### src/rtl/hazard_tracker.sv
// rtl/hazard_tracker.sv - shadow-pipe hazard detector producing stall/bubble for load-use and jalr hazards
// Optional macro HAZARD_STATS_EN adds a 16-bit saturating stall-cycle counter output StallCount_o.
module hazard_tracker #(
  parameter int REG_ADDR_W = 5
) (
  input  logic                  clk_i,
  input  logic                  rst_i,
  input  logic [REG_ADDR_W-1:0] RS1addr_ID_i,
  input  logic [REG_ADDR_W-1:0] RS2addr_ID_i,
  input  logic                  UsesRS2_ID_i,
  input  logic                  Jalr_ID_i,
  input  logic [REG_ADDR_W-1:0] RDaddr_ID_i,
  input  logic                  RegWrite_ID_i,
  input  logic                  MemRead_ID_i,
  input  logic                  Flush_i,
  output logic [REG_ADDR_W-1:0] RDaddr_IDEX_o,
  output logic                  RegWrite_IDEX_o,
  output logic                  MemRead_IDEX_o,
  output logic [REG_ADDR_W-1:0] RDaddr_EXMEM_o,
  output logic                  RegWrite_EXMEM_o,
  output logic                  MemRead_EXMEM_o,
  output logic [REG_ADDR_W-1:0] RDaddr_MEMWB_o,
  output logic                  RegWrite_MEMWB_o,
  output logic                  Stall_o,
  output logic                  Bubble_o,
`ifdef HAZARD_STATS_EN
  output logic [15:0]           StallCount_o,
`endif
  output logic                  Err_o
);

  typedef enum logic {RUN = 1'b0, STALL = 1'b1} state_t;

  logic [REG_ADDR_W-1:0] idexRdQ, exmemRdQ, memwbRdQ;
  logic                  idexRegWriteQ, idexMemReadQ;
  logic                  exmemRegWriteQ, exmemMemReadQ;
  logic                  memwbRegWriteQ;

  state_t     stateQ, stateD;
  logic [1:0] cntQ, cntD;
  logic       errQ, errD;

  logic       loadUse, jalrEx, jalrMem, stall;

  // Hazard detection against the shadow ID/EX and EX/MEM destinations; x0 never hazards
  always_comb begin
    loadUse = idexMemReadQ && (idexRdQ != '0) &&
              ((idexRdQ == RS1addr_ID_i) || (UsesRS2_ID_i && (idexRdQ == RS2addr_ID_i)));
    jalrEx  = Jalr_ID_i && idexRegWriteQ && (idexRdQ != '0) && (idexRdQ == RS1addr_ID_i);
    jalrMem = Jalr_ID_i && exmemMemReadQ && (exmemRdQ != '0) && (exmemRdQ == RS1addr_ID_i);
    // A taken branch squashes the ID instruction, so its hazards are moot
    stall   = (loadUse || jalrEx || jalrMem) && !Flush_i;
  end

  assign Stall_o  = stall;
  assign Bubble_o = stall;

  // Shadow pipe always advances; ID/EX takes a NOP on bubble or flush
  always_ff @(posedge clk_i or posedge rst_i) begin
    if (rst_i) begin
      idexRdQ        <= '0;
      idexRegWriteQ  <= 1'b0;
      idexMemReadQ   <= 1'b0;
      exmemRdQ       <= '0;
      exmemRegWriteQ <= 1'b0;
      exmemMemReadQ  <= 1'b0;
      memwbRdQ       <= '0;
      memwbRegWriteQ <= 1'b0;
    end else begin
      if (stall || Flush_i) begin
        idexRdQ       <= '0;
        idexRegWriteQ <= 1'b0;
        idexMemReadQ  <= 1'b0;
      end else begin
        idexRdQ       <= RDaddr_ID_i;
        idexRegWriteQ <= RegWrite_ID_i;
        idexMemReadQ  <= MemRead_ID_i;
      end
      exmemRdQ       <= idexRdQ;
      exmemRegWriteQ <= idexRegWriteQ;
      exmemMemReadQ  <= idexMemReadQ;
      memwbRdQ       <= exmemRdQ;
      memwbRegWriteQ <= exmemRegWriteQ;
    end
  end

  assign RDaddr_IDEX_o    = idexRdQ;
  assign RegWrite_IDEX_o  = idexRegWriteQ;
  assign MemRead_IDEX_o   = idexMemReadQ;
  assign RDaddr_EXMEM_o   = exmemRdQ;
  assign RegWrite_EXMEM_o = exmemRegWriteQ;
  assign MemRead_EXMEM_o  = exmemMemReadQ;
  assign RDaddr_MEMWB_o   = memwbRdQ;
  assign RegWrite_MEMWB_o = memwbRegWriteQ;

  // Stall-tracking FSM state, consecutive-stall counter and sticky error
  always_ff @(posedge clk_i or posedge rst_i) begin
    if (rst_i) begin
      stateQ <= RUN;
      cntQ   <= 2'd0;
      errQ   <= 1'b0;
    end else begin
      stateQ <= stateD;
      cntQ   <= cntD;
      errQ   <= errD;
    end
  end

  // Next state: counter holds the number of consecutive stall cycles already taken
  always_comb begin
    stateD = stateQ;
    cntD   = cntQ;
    errD   = errQ;
    case (stateQ)
      RUN: begin
        cntD = stall ? 2'd1 : 2'd0;
        if (stall) stateD = STALL;
      end
      STALL: begin
        if (stall) begin
          cntD = (cntQ == 2'd3) ? 2'd3 : cntQ + 2'd1;
        end else begin
          cntD   = 2'd0;
          stateD = RUN;
        end
      end
      default: begin
        stateD = RUN;
        cntD   = 2'd0;
      end
    endcase
    // A third back-to-back stall cycle means the pipe is wedged
    if (stall && (cntQ == 2'd2)) errD = 1'b1;
  end

  assign Err_o = errQ;

`ifdef HAZARD_STATS_EN
  logic [15:0] stallCountQ;

  // Saturating count of all stall cycles since reset
  always_ff @(posedge clk_i or posedge rst_i) begin
    if (rst_i) begin
      stallCountQ <= 16'd0;
    end else if (stall && (stallCountQ != 16'hFFFF)) begin
      stallCountQ <= stallCountQ + 16'd1;
    end
  end

  assign StallCount_o = stallCountQ;
`endif

endmodule

### config.mk
export PLATFORM = ihp-sg13g2
export DESIGN_NAME = hazard_tracker
export DESIGN_NICKNAME = d
export VERILOG_FILES = /design/src/rtl/hazard_tracker.sv
export SDC_FILE = /design/constraint.sdc
export NUM_CORES = 1
export LEC_CHECK = 0
export ABC_AREA = 1
export ABC_CLOCK_PERIOD_IN_PS = 1000
export BUFFER_PORTS_ARGS = -buffer_cell sg13g2_buf_2
export CORE_UTILIZATION = 25
export CTS_CLUSTER_DIAMETER = 120
export CTS_CLUSTER_SIZE = 4
export DETAILED_ROUTE_END_ITERATION = 7
export PLACE_DENSITY_LB_ADDON = 0.08
export SKIP_CTS_REPAIR_TIMING = 1
export SYNTH_ARGS = -nofsm -noshare
export SYNTH_HDL_FRONTEND = slang
export SYNTH_SLANG_ARGS = --single-unit
### constraint.sdc
create_clock -name clk_i -period 1 [get_ports clk_i]
set_input_delay 0.1 -clock clk_i [delete_from_list [all_inputs] [get_ports clk_i]]
set_output_delay 0.1 -clock clk_i [all_outputs]
set_load 0.01 [all_outputs]
==> flow_metrics.py, run 1 <==
metrics = {
    "timing": {
        "drv_fanout": 0,
        "fin_ws_ps": -113,
        "fin_crit_ps": 1110,
        "fmax_mhz": 898,
        "hold_viol": 0,
        "tns_ps": -226,
        "slew_viol_final": 0,
        "relSlewSlack_pct": 94.4,
        "rsz0062_at_grt": "true",
        "setup_viol": 2,
        "post-route-period-util_pct": 111,
        "clock_skew_ps": 3.61,
        "worstMarginPinSlew_ps": 141,
    },
    "critical_path": {
        "required_ps": 900,
        "crit_chain": "buf_2, xnor2_1, nand3_1, nand2_2, nand2_2, nand2_2, nand2_2, inv_2, buf_2",
        "critPathSlowestCell": "dfrbpq_2",
        "cpPeakStageDelay_ps": 210,
        "cp_common_cell": "nand2_2",
        "crit_type": "reg2out",
        "cp_max_fo": 3,
        "cp.arrival_ps": 1010,
        "end_kind": "primary output",
        "critPathLaunchType": "flop",
    },
    "power_and_ir_drop": {
        "ir_drop_v": 0.00558,
        "powerDensity_nw_per_um2": 784,
        "leakage_uw": 0.296,
    },
    "final_layout": {
        "syn2layout_area_growth_pct": 35.5,
        "multi_input_area_um2": 630,
        "n_fill_cell": 483,
        "regArea_um2": 1190,
        "diodes": 0,
        "finalNetCount": 181,
        "finalNonFillerCells": 157,
        "drive_gt1_share_pct": 49.0,
        "layout_common_cells": "buf_2, dfrbpq_1, buf_1",
        "layout_commonest_cell": "buf_2",
    },
    "yosys": {
        "synthCells": 94,
        "syn_area_um2": 1820,
        "ys_warn_count": 1,
        "ys_ff_latch": 24,
        "seq_area_frac_synth_pct": 64.7,
        "syn_avg_cell_area_um2": 19.3,
        "synth_cell_types": 18,
        "synth_nets": 116,
    },
    "clocking": {
        "cts_tree": "built",
        "root_buffer": "buf_4",
        "insertion_delay_ps": 190,
        "cts_made_buffers": 5,
        "h-tree-depth": 2,
        "clock_sinks": 24,
        "cts.clk_slew.worst_paths_ps": 50,
        "clk_path_buf_depth": 2,
    },
    "routing": {
        "via_count": 760,
        "drc_errors": 0,
        "wl_um": 3940,
        "dr.pass1.iters": 4,
        "drt-initial-drc-count": 46,
        "ant_nets": 0,
        "viasPerCell": 4.84,
        "wl_per_cell_um": 25.1,
    },
    "global_routing": {
        "grt_use_total_pct": 3.99,
        "grt_pass1_vias": 821,
        "gr-total-overflow": 0,
        "grt_first_pass_wirelength_um": 5930,
        "grt_max_degree": 9,
        "antenna_found_initial": 0,
    },
    "floorplanning": {
        "initial_utilization_pct": 25.7,
        "n_tap_cell": 0,
        "fp.dieW_um": 120,
        "io_pins": 45,
        "placementRows": 22,
        "dieArea_um2": 14500,
        "die_h_um": 120,
        "core_area_um2": 7070,
    },
    "status": {
        "violations": "setup timing",
        "status": "finished, violations left",
    },
    "hold_path": {
        "hold_class": "in2reg",
    },
    "placed_design": {
        "numPortBuffers": 44,
        "dp_hpwl_um": 3180,
        "placed_cells": 148,
        "gp_congestion": 0.513,
    },
    "run": {
        "maxCapViolations": 0,
    },
}
[Yosys cell counts, drive strengths merged]
master	count	share of area, %
nor2b	9	4.5
nor3	4	2.4
inv	8	2.6
nand3b	1	0.70
xnor2	4	3.2
xor2	6	4.8
o21ai	2	1.0
nor2	7	2.8
nand3	5	2.5
dfrbpq	24	65
nand2	18	7.6
nand2b	3	1.8
buf	1	0.40
a21oi	2	1.0
[power breakdown]
part | switching [uW] | total (uW) | internal, uW
combinational | 85.1 | 178 | 92.4
sequential | 20.4 | 1360 | 1340
clock | 208 | 392 | 185
[cells by family (layout without fill, tap and decap cells)]
| kind of cell | after synthesis | after routing | synth area share [%] |
|---|---|---|---|
| flip-flops | 24 | 24 | 64.7 |
| XOR/XNOR | 10 | 10 | 7.99 |
| AO/OA/AOI/OAI | 4 | 4 | 2.00 |
| buffers and inverters | 9 | 72 | 3.00 |
| AND/OR/NAND/NOR | 47 | 47 | 22.3 |
[routing by layer]
metal   routed length [um]  share of wire (%)  global-route usage [%]
Metal5                   0                  0                       0
Metal4                   0                  0                       0
Metal3                1900                 48                    6.84
Metal2                2030                 52                    9.40
[worst paths after layout]
check | startpoint | endpoint | slack, ps | cells past startpoint
min in group asynchronous | rst_i | RDaddr_IDEX_o[2]$_DFF_PP0_ | 210 | 2
max in group asynchronous | rst_i | MemRead_IDEX_o$_DFF_PP0_ | 580 | 3
worst min-delay path | RDaddr_ID_i[1] | RDaddr_IDEX_o[1]$_DFF_PP0_ | 50 | 2
worst max register to register | RDaddr_IDEX_o[0]$_DFF_PP0_ | cntQ[1]$_DFF_PP0_ | 40 | 9
worst max-delay path | RDaddr_IDEX_o[0]$_DFF_PP0_ | Bubble_o | -110 | 9
worst min register to register | RegWrite_EXMEM_o$_DFF_PP0_ | RegWrite_MEMWB_o$_DFF_PP0_ | 210 | 0
[layout make-up]
type	instances	area share (%)
Clock buffer	5	2.95
Inverter	8	1.99
Multi-Input combinational cell	61	25.6
Sequential cell	24	48.3
Timing Repair Buffer	59	21.2
[state kept, by name, indices dropped and copies added (netlist names)]
name              count
RegWrite_IDEX_o       1
cntQ                  2
Err_o                 1
RDaddr_IDEX_o         5
MemRead_EXMEM_o       1
MemRead_IDEX_o        1
RDaddr_EXMEM_o        5
stateQ                1
RegWrite_EXMEM_o      1
RDaddr_MEMWB_o        5
RegWrite_MEMWB_o      1
[stage by stage]
stage / hold WS [ps] / instance area (um^2) / utilization (%) / worst slack, ps / power [uW]
floorplan: 190 / 1820 / - / 23.9 / 1440
global placement: 196 / 2290 / 32.4 / -61.3 / 1540
detailed placement: 197 / 2290 / 32.4 / -63.4 / 1540
CTS: 44.6 / 2360 / 33.5 / -273 / 1930
global route: 34.5 / 2460 / 34.8 / -222 / 2010
finish: 53.1 / 2460 / 34.8 / -113 / 1930
[critical path, delay by kind of cell, from the launching register on]
| family | cells | cell delay, ps |
|---|---|---|
| DFF | 1 | 210 |
| and+or+nand+nor | 5 | 300 |
| buffers and inverters | 3 | 220 |
| xor gates and xnor gates | 1 | 90 |
Power figures use the tool's default switching activity.
==> run 2: changes to the inputs <==
--- a/config.mk
+++ b/config.mk
@@ -5,7 +5,6 @@
 export SDC_FILE = /design/constraint.sdc
 export NUM_CORES = 1
 export LEC_CHECK = 0
-export ABC_AREA = 1
 export ABC_CLOCK_PERIOD_IN_PS = 1000
 export BUFFER_PORTS_ARGS = -buffer_cell sg13g2_buf_2
 export CORE_UTILIZATION = 25
==> run 2 against run 1 <==
Compared with the run above: the run still ends with setup timing unresolved; utilization increased by 1.4 points; combinational power fell by 6%; register-to-register slack got worse by 180 ps; final cell count shrank 2.5%; sequential power about the same; largest cell class unchanged; non-clock buffer count grew 8; via count fell by 4.9%.
==> flow_metrics.py, run 2 <==
metrics = {
    "timing": {
        "rsz0062_at_grt": "true",
        "drv_fanout": 0,
        "post-route-period-util_pct": 124,
        "relSlewSlack_pct": 90.9,
        "fmax_mhz": 806,
        "fin_crit_ps": 1240,
        "setup_viol": 12,
        "tns_ps": -915,
        "hold_viol": 0,
        "clock_skew_ps": 2.67,
        "slew_viol_final": 0,
        "worstMarginPinSlew_ps": 227,
        "fin_ws_ps": -241,
    },
    "floorplanning": {
        "initial_utilization_pct": 26.7,
        "placementRows": 21,
        "core_area_um2": 6670,
        "die_h_um": 119,
        "fp.dieW_um": 119,
        "n_tap_cell": 0,
        "dieArea_um2": 14300,
        "io_pins": 45,
    },
    "run": {
        "maxCapViolations": 0,
    },
    "global_routing": {
        "antenna_found_initial": 0,
        "metal2_usage_pct": 9.79,
        "grt.metal4_usage_pct": 0,
        "grt_pass1_vias": 836,
        "grt_first_pass_wirelength_um": 5670,
        "grt_use_total_pct": 3.83,
        "gr-total-overflow": 0,
        "grt_use_metal3_pct": 6.00,
        "grt_max_degree": 9,
        "top_usage_layer": "Metal2",
    },
    "critical_path": {
        "cp-startpoint": "RDaddr_IDEX_o[3]$_DFF_PP0_",
        "reg2regPathDepth": 7,
        "path_buf_inv": 1,
        "worst-path-stages": 6,
        "cp_max_fo": 3,
        "crit_family": "simple AND/OR/NAND/NOR gates",
        "r2r_slack_ps": -140,
        "cp.arrival_ps": 1140,
        "end_kind": "primary output",
        "critPathLaunchType": "flop",
        "r2r_end": "Err_o$_DFFE_PP0P_",
        "endpoint": "Bubble_o",
        "regToRegStartpoint": "RDaddr_IDEX_o[3]$_DFF_PP0_",
        "required_ps": 900,
        "cpPeakStageDelay_ps": 200,
        "crit_type": "reg2out",
        "crit_chain": "xor2_1, nor4_2, a22oi_1, o21ai_1, nor2b_2, buf_2",
        "critPathSlowestCell": "dfrbpq_2",
    },
    "yosys": {
        "synth_area_leaders": "dfrbpq_1, xor2_1, nor3_1, inv_1, o21ai_1",
        "synth_commonest_cells": "dfrbpq_1, xor2_1, inv_1, nor3_1, o21ai_1",
        "synth_cell_types": 22,
        "synth_nets": 104,
        "ys_ff_latch": 24,
        "synth_top_area_share_pct": 66.0,
        "synth_most_common_cell": "dfrbpq_1",
        "synth_largest_area_cell": "dfrbpq_1",
        "syn_avg_cell_area_um2": 21.7,
        "synth_ff_type": "dfrbpq_1",
        "synthMuxAreaShare_pct": 0,
        "synth_xor_area_share_pct": 11.4,
        "seq_area_frac_synth_pct": 66.0,
        "synthCells": 82,
        "synth_comb_area_leader": "simple AND/OR/NAND/NOR gates",
        "synth_compound_area_share_pct": 4.58,
        "yosys.area_share.simple_pct": 13.3,
        "ys_warn_count": 1,
        "syn_area_um2": 1780,
    },
    "power_and_ir_drop": {
        "p_int_uw": 1640,
        "powerDensity_nw_per_um2": 804,
        "swShare_pct": 15.7,
        "clkPwrFrac_pct": 21.5,
        "ir_drop_v": 0.00723,
        "switching_power_uw": 305,
        "combPwrFrac_pct": 8.6,
        "leakage_uw": 0.271,
        "pwr-share-seq_pct": 70.0,
    },
    "placed_design": {
        "gp_congestion": 0.483,
        "dp_hpwl_um": 3090,
        "numPortBuffers": 44,
    },
    "clocking": {
        "insertion_delay_ps": 190,
        "h-tree-depth": 2,
        "clock_sinks": 24,
        "clk_path_buf_depth": 2,
        "cts.clk_slew.worst_paths_ps": 50,
        "cts_made_buffers": 5,
        "cts_tree": "built",
        "root_buffer": "buf_4",
    },
    "final_layout": {
        "diodes": 0,
        "layout_commonest_cell": "buf_2",
        "layout_common_cells": "buf_2, buf_1, dfrbpq_1",
        "syn2layout_area_growth_pct": 35.5,
        "finish.utilization_pct": 36.2,
        "finalNetCount": 175,
        "drive_gt1_share_pct": 36.6,
    },
    "hold_path": {
        "hold_class": "in2reg",
    },
    "status": {
        "status": "finished, violations left",
        "violations": "setup timing",
    },
    "routing": {
        "viasPerCell": 4.73,
        "wl_per_cell_um": 24.2,
        "drc_errors": 0,
        "dr.pass1.iters": 4,
        "via_count": 723,
        "wl_um": 3710,
        "drt-initial-drc-count": 45,
        "ant_nets": 0,
    },
}
## run 2: cell types whose count changed after synthesis, sizes merged, moves of 4 or more
cell,before,now
nor3,4,10
nor2b,9,2
xor2,6,12
nand2,18,0
nand3,5,1
nor2,7,2
## run 2: layout make-up
class / count / area, um^2
Sequential cell: 24 / 1180
Clock buffer: 7 / 87.1
Fill cell: 458 / 4250
Timing Repair Buffer: 67 / 566
Multi-Input combinational cell: 45 / 523
Inverter: 10 / 54.4
## run 2: kinds of logic after synthesis
family                    Yosys count
and+or+nand+nor                    23
xor gates and xnor gates           14
AOI/OAI and AO/OA                   8
DFF                                24
buffers and inverters              13
## run 2: through the flow
step | total power [uW] | instances | setup slack [ps] | area (um^2) | hold slack (ps)
floorplan | 1450 | 82 | -109 | 1790 | 187
global placement | 1540 | 143 | -121 | 2310 | 195
detailed placement | 1540 | 143 | -153 | 2310 | 199
CTS | 1960 | 150 | -384 | 2390 | 43.9
global route | 2010 | 153 | -371 | 2410 | 38.2
finish | 1940 | 153 | -241 | 2410 | 48.9
## run 2: worst min-delay path, cell delays in order
cell	delay [ps]
buf_2	60
inv_1	30
nor3_1	30
## run 2: power by group through the flow
stage	Clock, uW	Sequential (uW)	Combinational [uW]
final	417	1360	167
after global routing	463	1360	189
after CTS	429	1360	170
after detailed placement	0	1370	169
after global placement	0	1370	170
after floorplan	0	1380	62.3
## run 2: metal layers
layer | wire, um | up-vias
Metal4 | 6 | 0
Metal3 | 1580 | 2
Metal5 | 0 | -
Metal1 | - | 430
Metal2 | 2120 | 291
## run 2: how the worst min path moves through the flow
stage / from / cells after the start / slack, ps / end
2_1_floorplan: MemRead_ID_i / 2 / 190 / MemRead_IDEX_o$_DFF_PP0_
3_3_place_gp: RegWrite_EXMEM_o$_DFF_PP0_ / 0 / 200 / RegWrite_MEMWB_o$_DFF_PP0_
3_5_place_dp: RegWrite_EXMEM_o$_DFF_PP0_ / 0 / 200 / RegWrite_MEMWB_o$_DFF_PP0_
4_1_cts: RegWrite_ID_i / 3 / 40 / RegWrite_IDEX_o$_DFF_PP0_
5_1_grt: RDaddr_ID_i[4] / 3 / 40 / RDaddr_IDEX_o[4]$_DFF_PP0_
6_report: RDaddr_ID_i[4] / 3 / 50 / RDaddr_IDEX_o[4]$_DFF_PP0_
==> run 3: changes to the inputs <==
--- a/config.mk
+++ b/config.mk
@@ -7,6 +7,8 @@
 export LEC_CHECK = 0
 export ABC_CLOCK_PERIOD_IN_PS = 1000
 export BUFFER_PORTS_ARGS = -buffer_cell sg13g2_buf_2
+export CELL_PAD_IN_SITES_DETAIL_PLACEMENT = 1
+export CELL_PAD_IN_SITES_GLOBAL_PLACEMENT = 1
 export CORE_UTILIZATION = 25
 export CTS_CLUSTER_DIAMETER = 120
 export CTS_CLUSTER_SIZE = 4
==> run 3 against run 2 <==
Compared with the run above: the run still ends with setup timing unresolved; die area is the same; clock-buffer cell count grew 1; non-clock buffer count grew 4.
==> flow_metrics.py, run 3 (synthesis gave the netlist of run 2 again) <==
metrics = {
    "power_and_ir_drop": {
        "leakage_uw": 0.260,
        "fin_total_pwr_uw": 1970,
        "powerDensity_nw_per_um2": 792,
        "ir_drop_v": 0.00451,
    },
    "placed_design": {
        "detailedPlace.worstSlack_ps": -116,
        "numPortBuffers": 44,
        "placed_cells": 146,
        "gp_congestion": 0.509,
        "dp_hpwl_um": 3250,
    },
    "clocking": {
        "cts_tree": "built",
        "clk_path_buf_depth": 2,
        "clock_sinks": 24,
        "h-tree-depth": 2,
        "root_buffer": "buf_4",
        "cts_made_buffers": 5,
        "insertion_delay_ps": 200,
        "cts.clk_slew.worst_paths_ps": 50,
    },
    "routing": {
        "dr.pass1.iters": 4,
        "drc_errors": 0,
        "via_count": 762,
        "ant_nets": 0,
        "viasPerCell": 4.82,
        "drt-initial-drc-count": 33,
        "wl_per_cell_um": 25.2,
        "wl_um": 3980,
    },
    "global_routing": {
        "gr-total-overflow": 0,
        "grt_pass1_vias": 939,
        "metal2_usage_pct": 9.65,
        "grt.metal4_usage_pct": 0,
        "grt_max_degree": 9,
        "grt_first_pass_wirelength_um": 6060,
        "top_usage_layer": "Metal2",
        "grt_use_total_pct": 4.08,
        "antenna_found_initial": 0,
        "grt_use_metal3_pct": 6.96,
    },
    "timing": {
        "drv_fanout": 0,
        "fin_crit_ps": 1270,
        "relSlewSlack_pct": 92.6,
        "fmax_mhz": 786,
        "fin_ws_ps": -272,
        "tns_ps": -1310,
        "hold_viol": 0,
        "clock_skew_ps": 3.78,
        "post-route-period-util_pct": 127,
        "setup_viol": 13,
        "rsz0062_at_grt": "true",
        "slew_viol_final": 0,
        "worstMarginPinSlew_ps": 186,
    },
    "floorplanning": {
        "n_tap_cell": 0,
        "initial_utilization_pct": 26.7,
        "dieArea_um2": 14300,
        "die_h_um": 119,
        "fp.dieW_um": 119,
        "io_pins": 45,
        "placementRows": 21,
        "core_area_um2": 6670,
    },
    "critical_path": {
        "end_kind": "primary output",
        "required_ps": 900,
        "crit_type": "reg2out",
        "cp_max_fo": 4,
        "cp.arrival_ps": 1170,
        "critPathLaunchType": "flop",
    },
    "final_layout": {
        "layout_common_cells": "buf_2, buf_1, dfrbpq_1",
        "finalNonFillerCells": 158,
        "drive_gt1_share_pct": 38.0,
        "layout_commonest_cell": "buf_2",
        "diodes": 0,
        "finalNetCount": 179,
        "syn2layout_area_growth_pct": 39.3,
    },
    "status": {
        "status": "finished, violations left",
        "violations": "setup timing",
    },
    "hold_path": {
        "hold_class": "in2reg",
    },
    "run": {
        "maxCapViolations": 0,
    },
}
[run 3: cell count changes in the layout (fill, tap and decap cells not counted), sizes merged]
cell / delta
buf: +5
[run 3: power breakdown]
part	switching, uW	internal (uW)
Combinational	81.3	93.9
Clock	215	218
Sequential	16.7	1340
Total	313	1650
[run 3: final timing paths]
check | start | to | slack, ps | depth (start not counted)
worst min register to register | RegWrite_EXMEM_o$_DFF_PP0_ | RegWrite_MEMWB_o$_DFF_PP0_ | 210 | 0
max in group asynchronous | rst_i | RDaddr_MEMWB_o[0]$_DFF_PP0_ | 510 | 3
min in group asynchronous | rst_i | RDaddr_EXMEM_o[4]$_DFF_PP0_ | 250 | 2
worst max register to register | RDaddr_IDEX_o[2]$_DFF_PP0_ | Err_o$_DFFE_PP0P_ | -110 | 7
worst min-delay path | MemRead_ID_i | MemRead_IDEX_o$_DFF_PP0_ | 50 | 3
worst max-delay path | RDaddr_IDEX_o[2]$_DFF_PP0_ | Stall_o | -270 | 6
[run 3: layer usage]
layer / up-vias / wire length [um]
Metal5: - / 0
Metal3: 2 / 1910
Metal2: 322 / 2050
Metal1: 438 / -
Metal4: 0 / 18
[run 3: area by class of cell]
class	count	area [um^2]
fillers	491	4190
repair buffers	71	617
multi-input cells	45	533
flip-flops and latches	24	1180
inverters	10	54.4
clock buffers	8	94.3
[run 3: through the flow]
stage | hold WS (ps) | util (%) | cell area, um^2
2_1_floorplan | 187 | - | 1790
3_3_place_gp | 194 | 34.9 | 2330
3_5_place_dp | 197 | 34.9 | 2330
4_1_cts | 41.8 | 36.4 | 2420
5_1_grt | 39.4 | 37.2 | 2480
6_report | 47.1 | 37.2 | 2480
[run 3: worst max-delay path: stages, from the launching register on]
cell      delay [ps]
dfrbpq_1         230
xnor2_1          110
and3_1           140
a22oi_1           70
o21ai_1          160
nor2b_2          160
buf_2            100
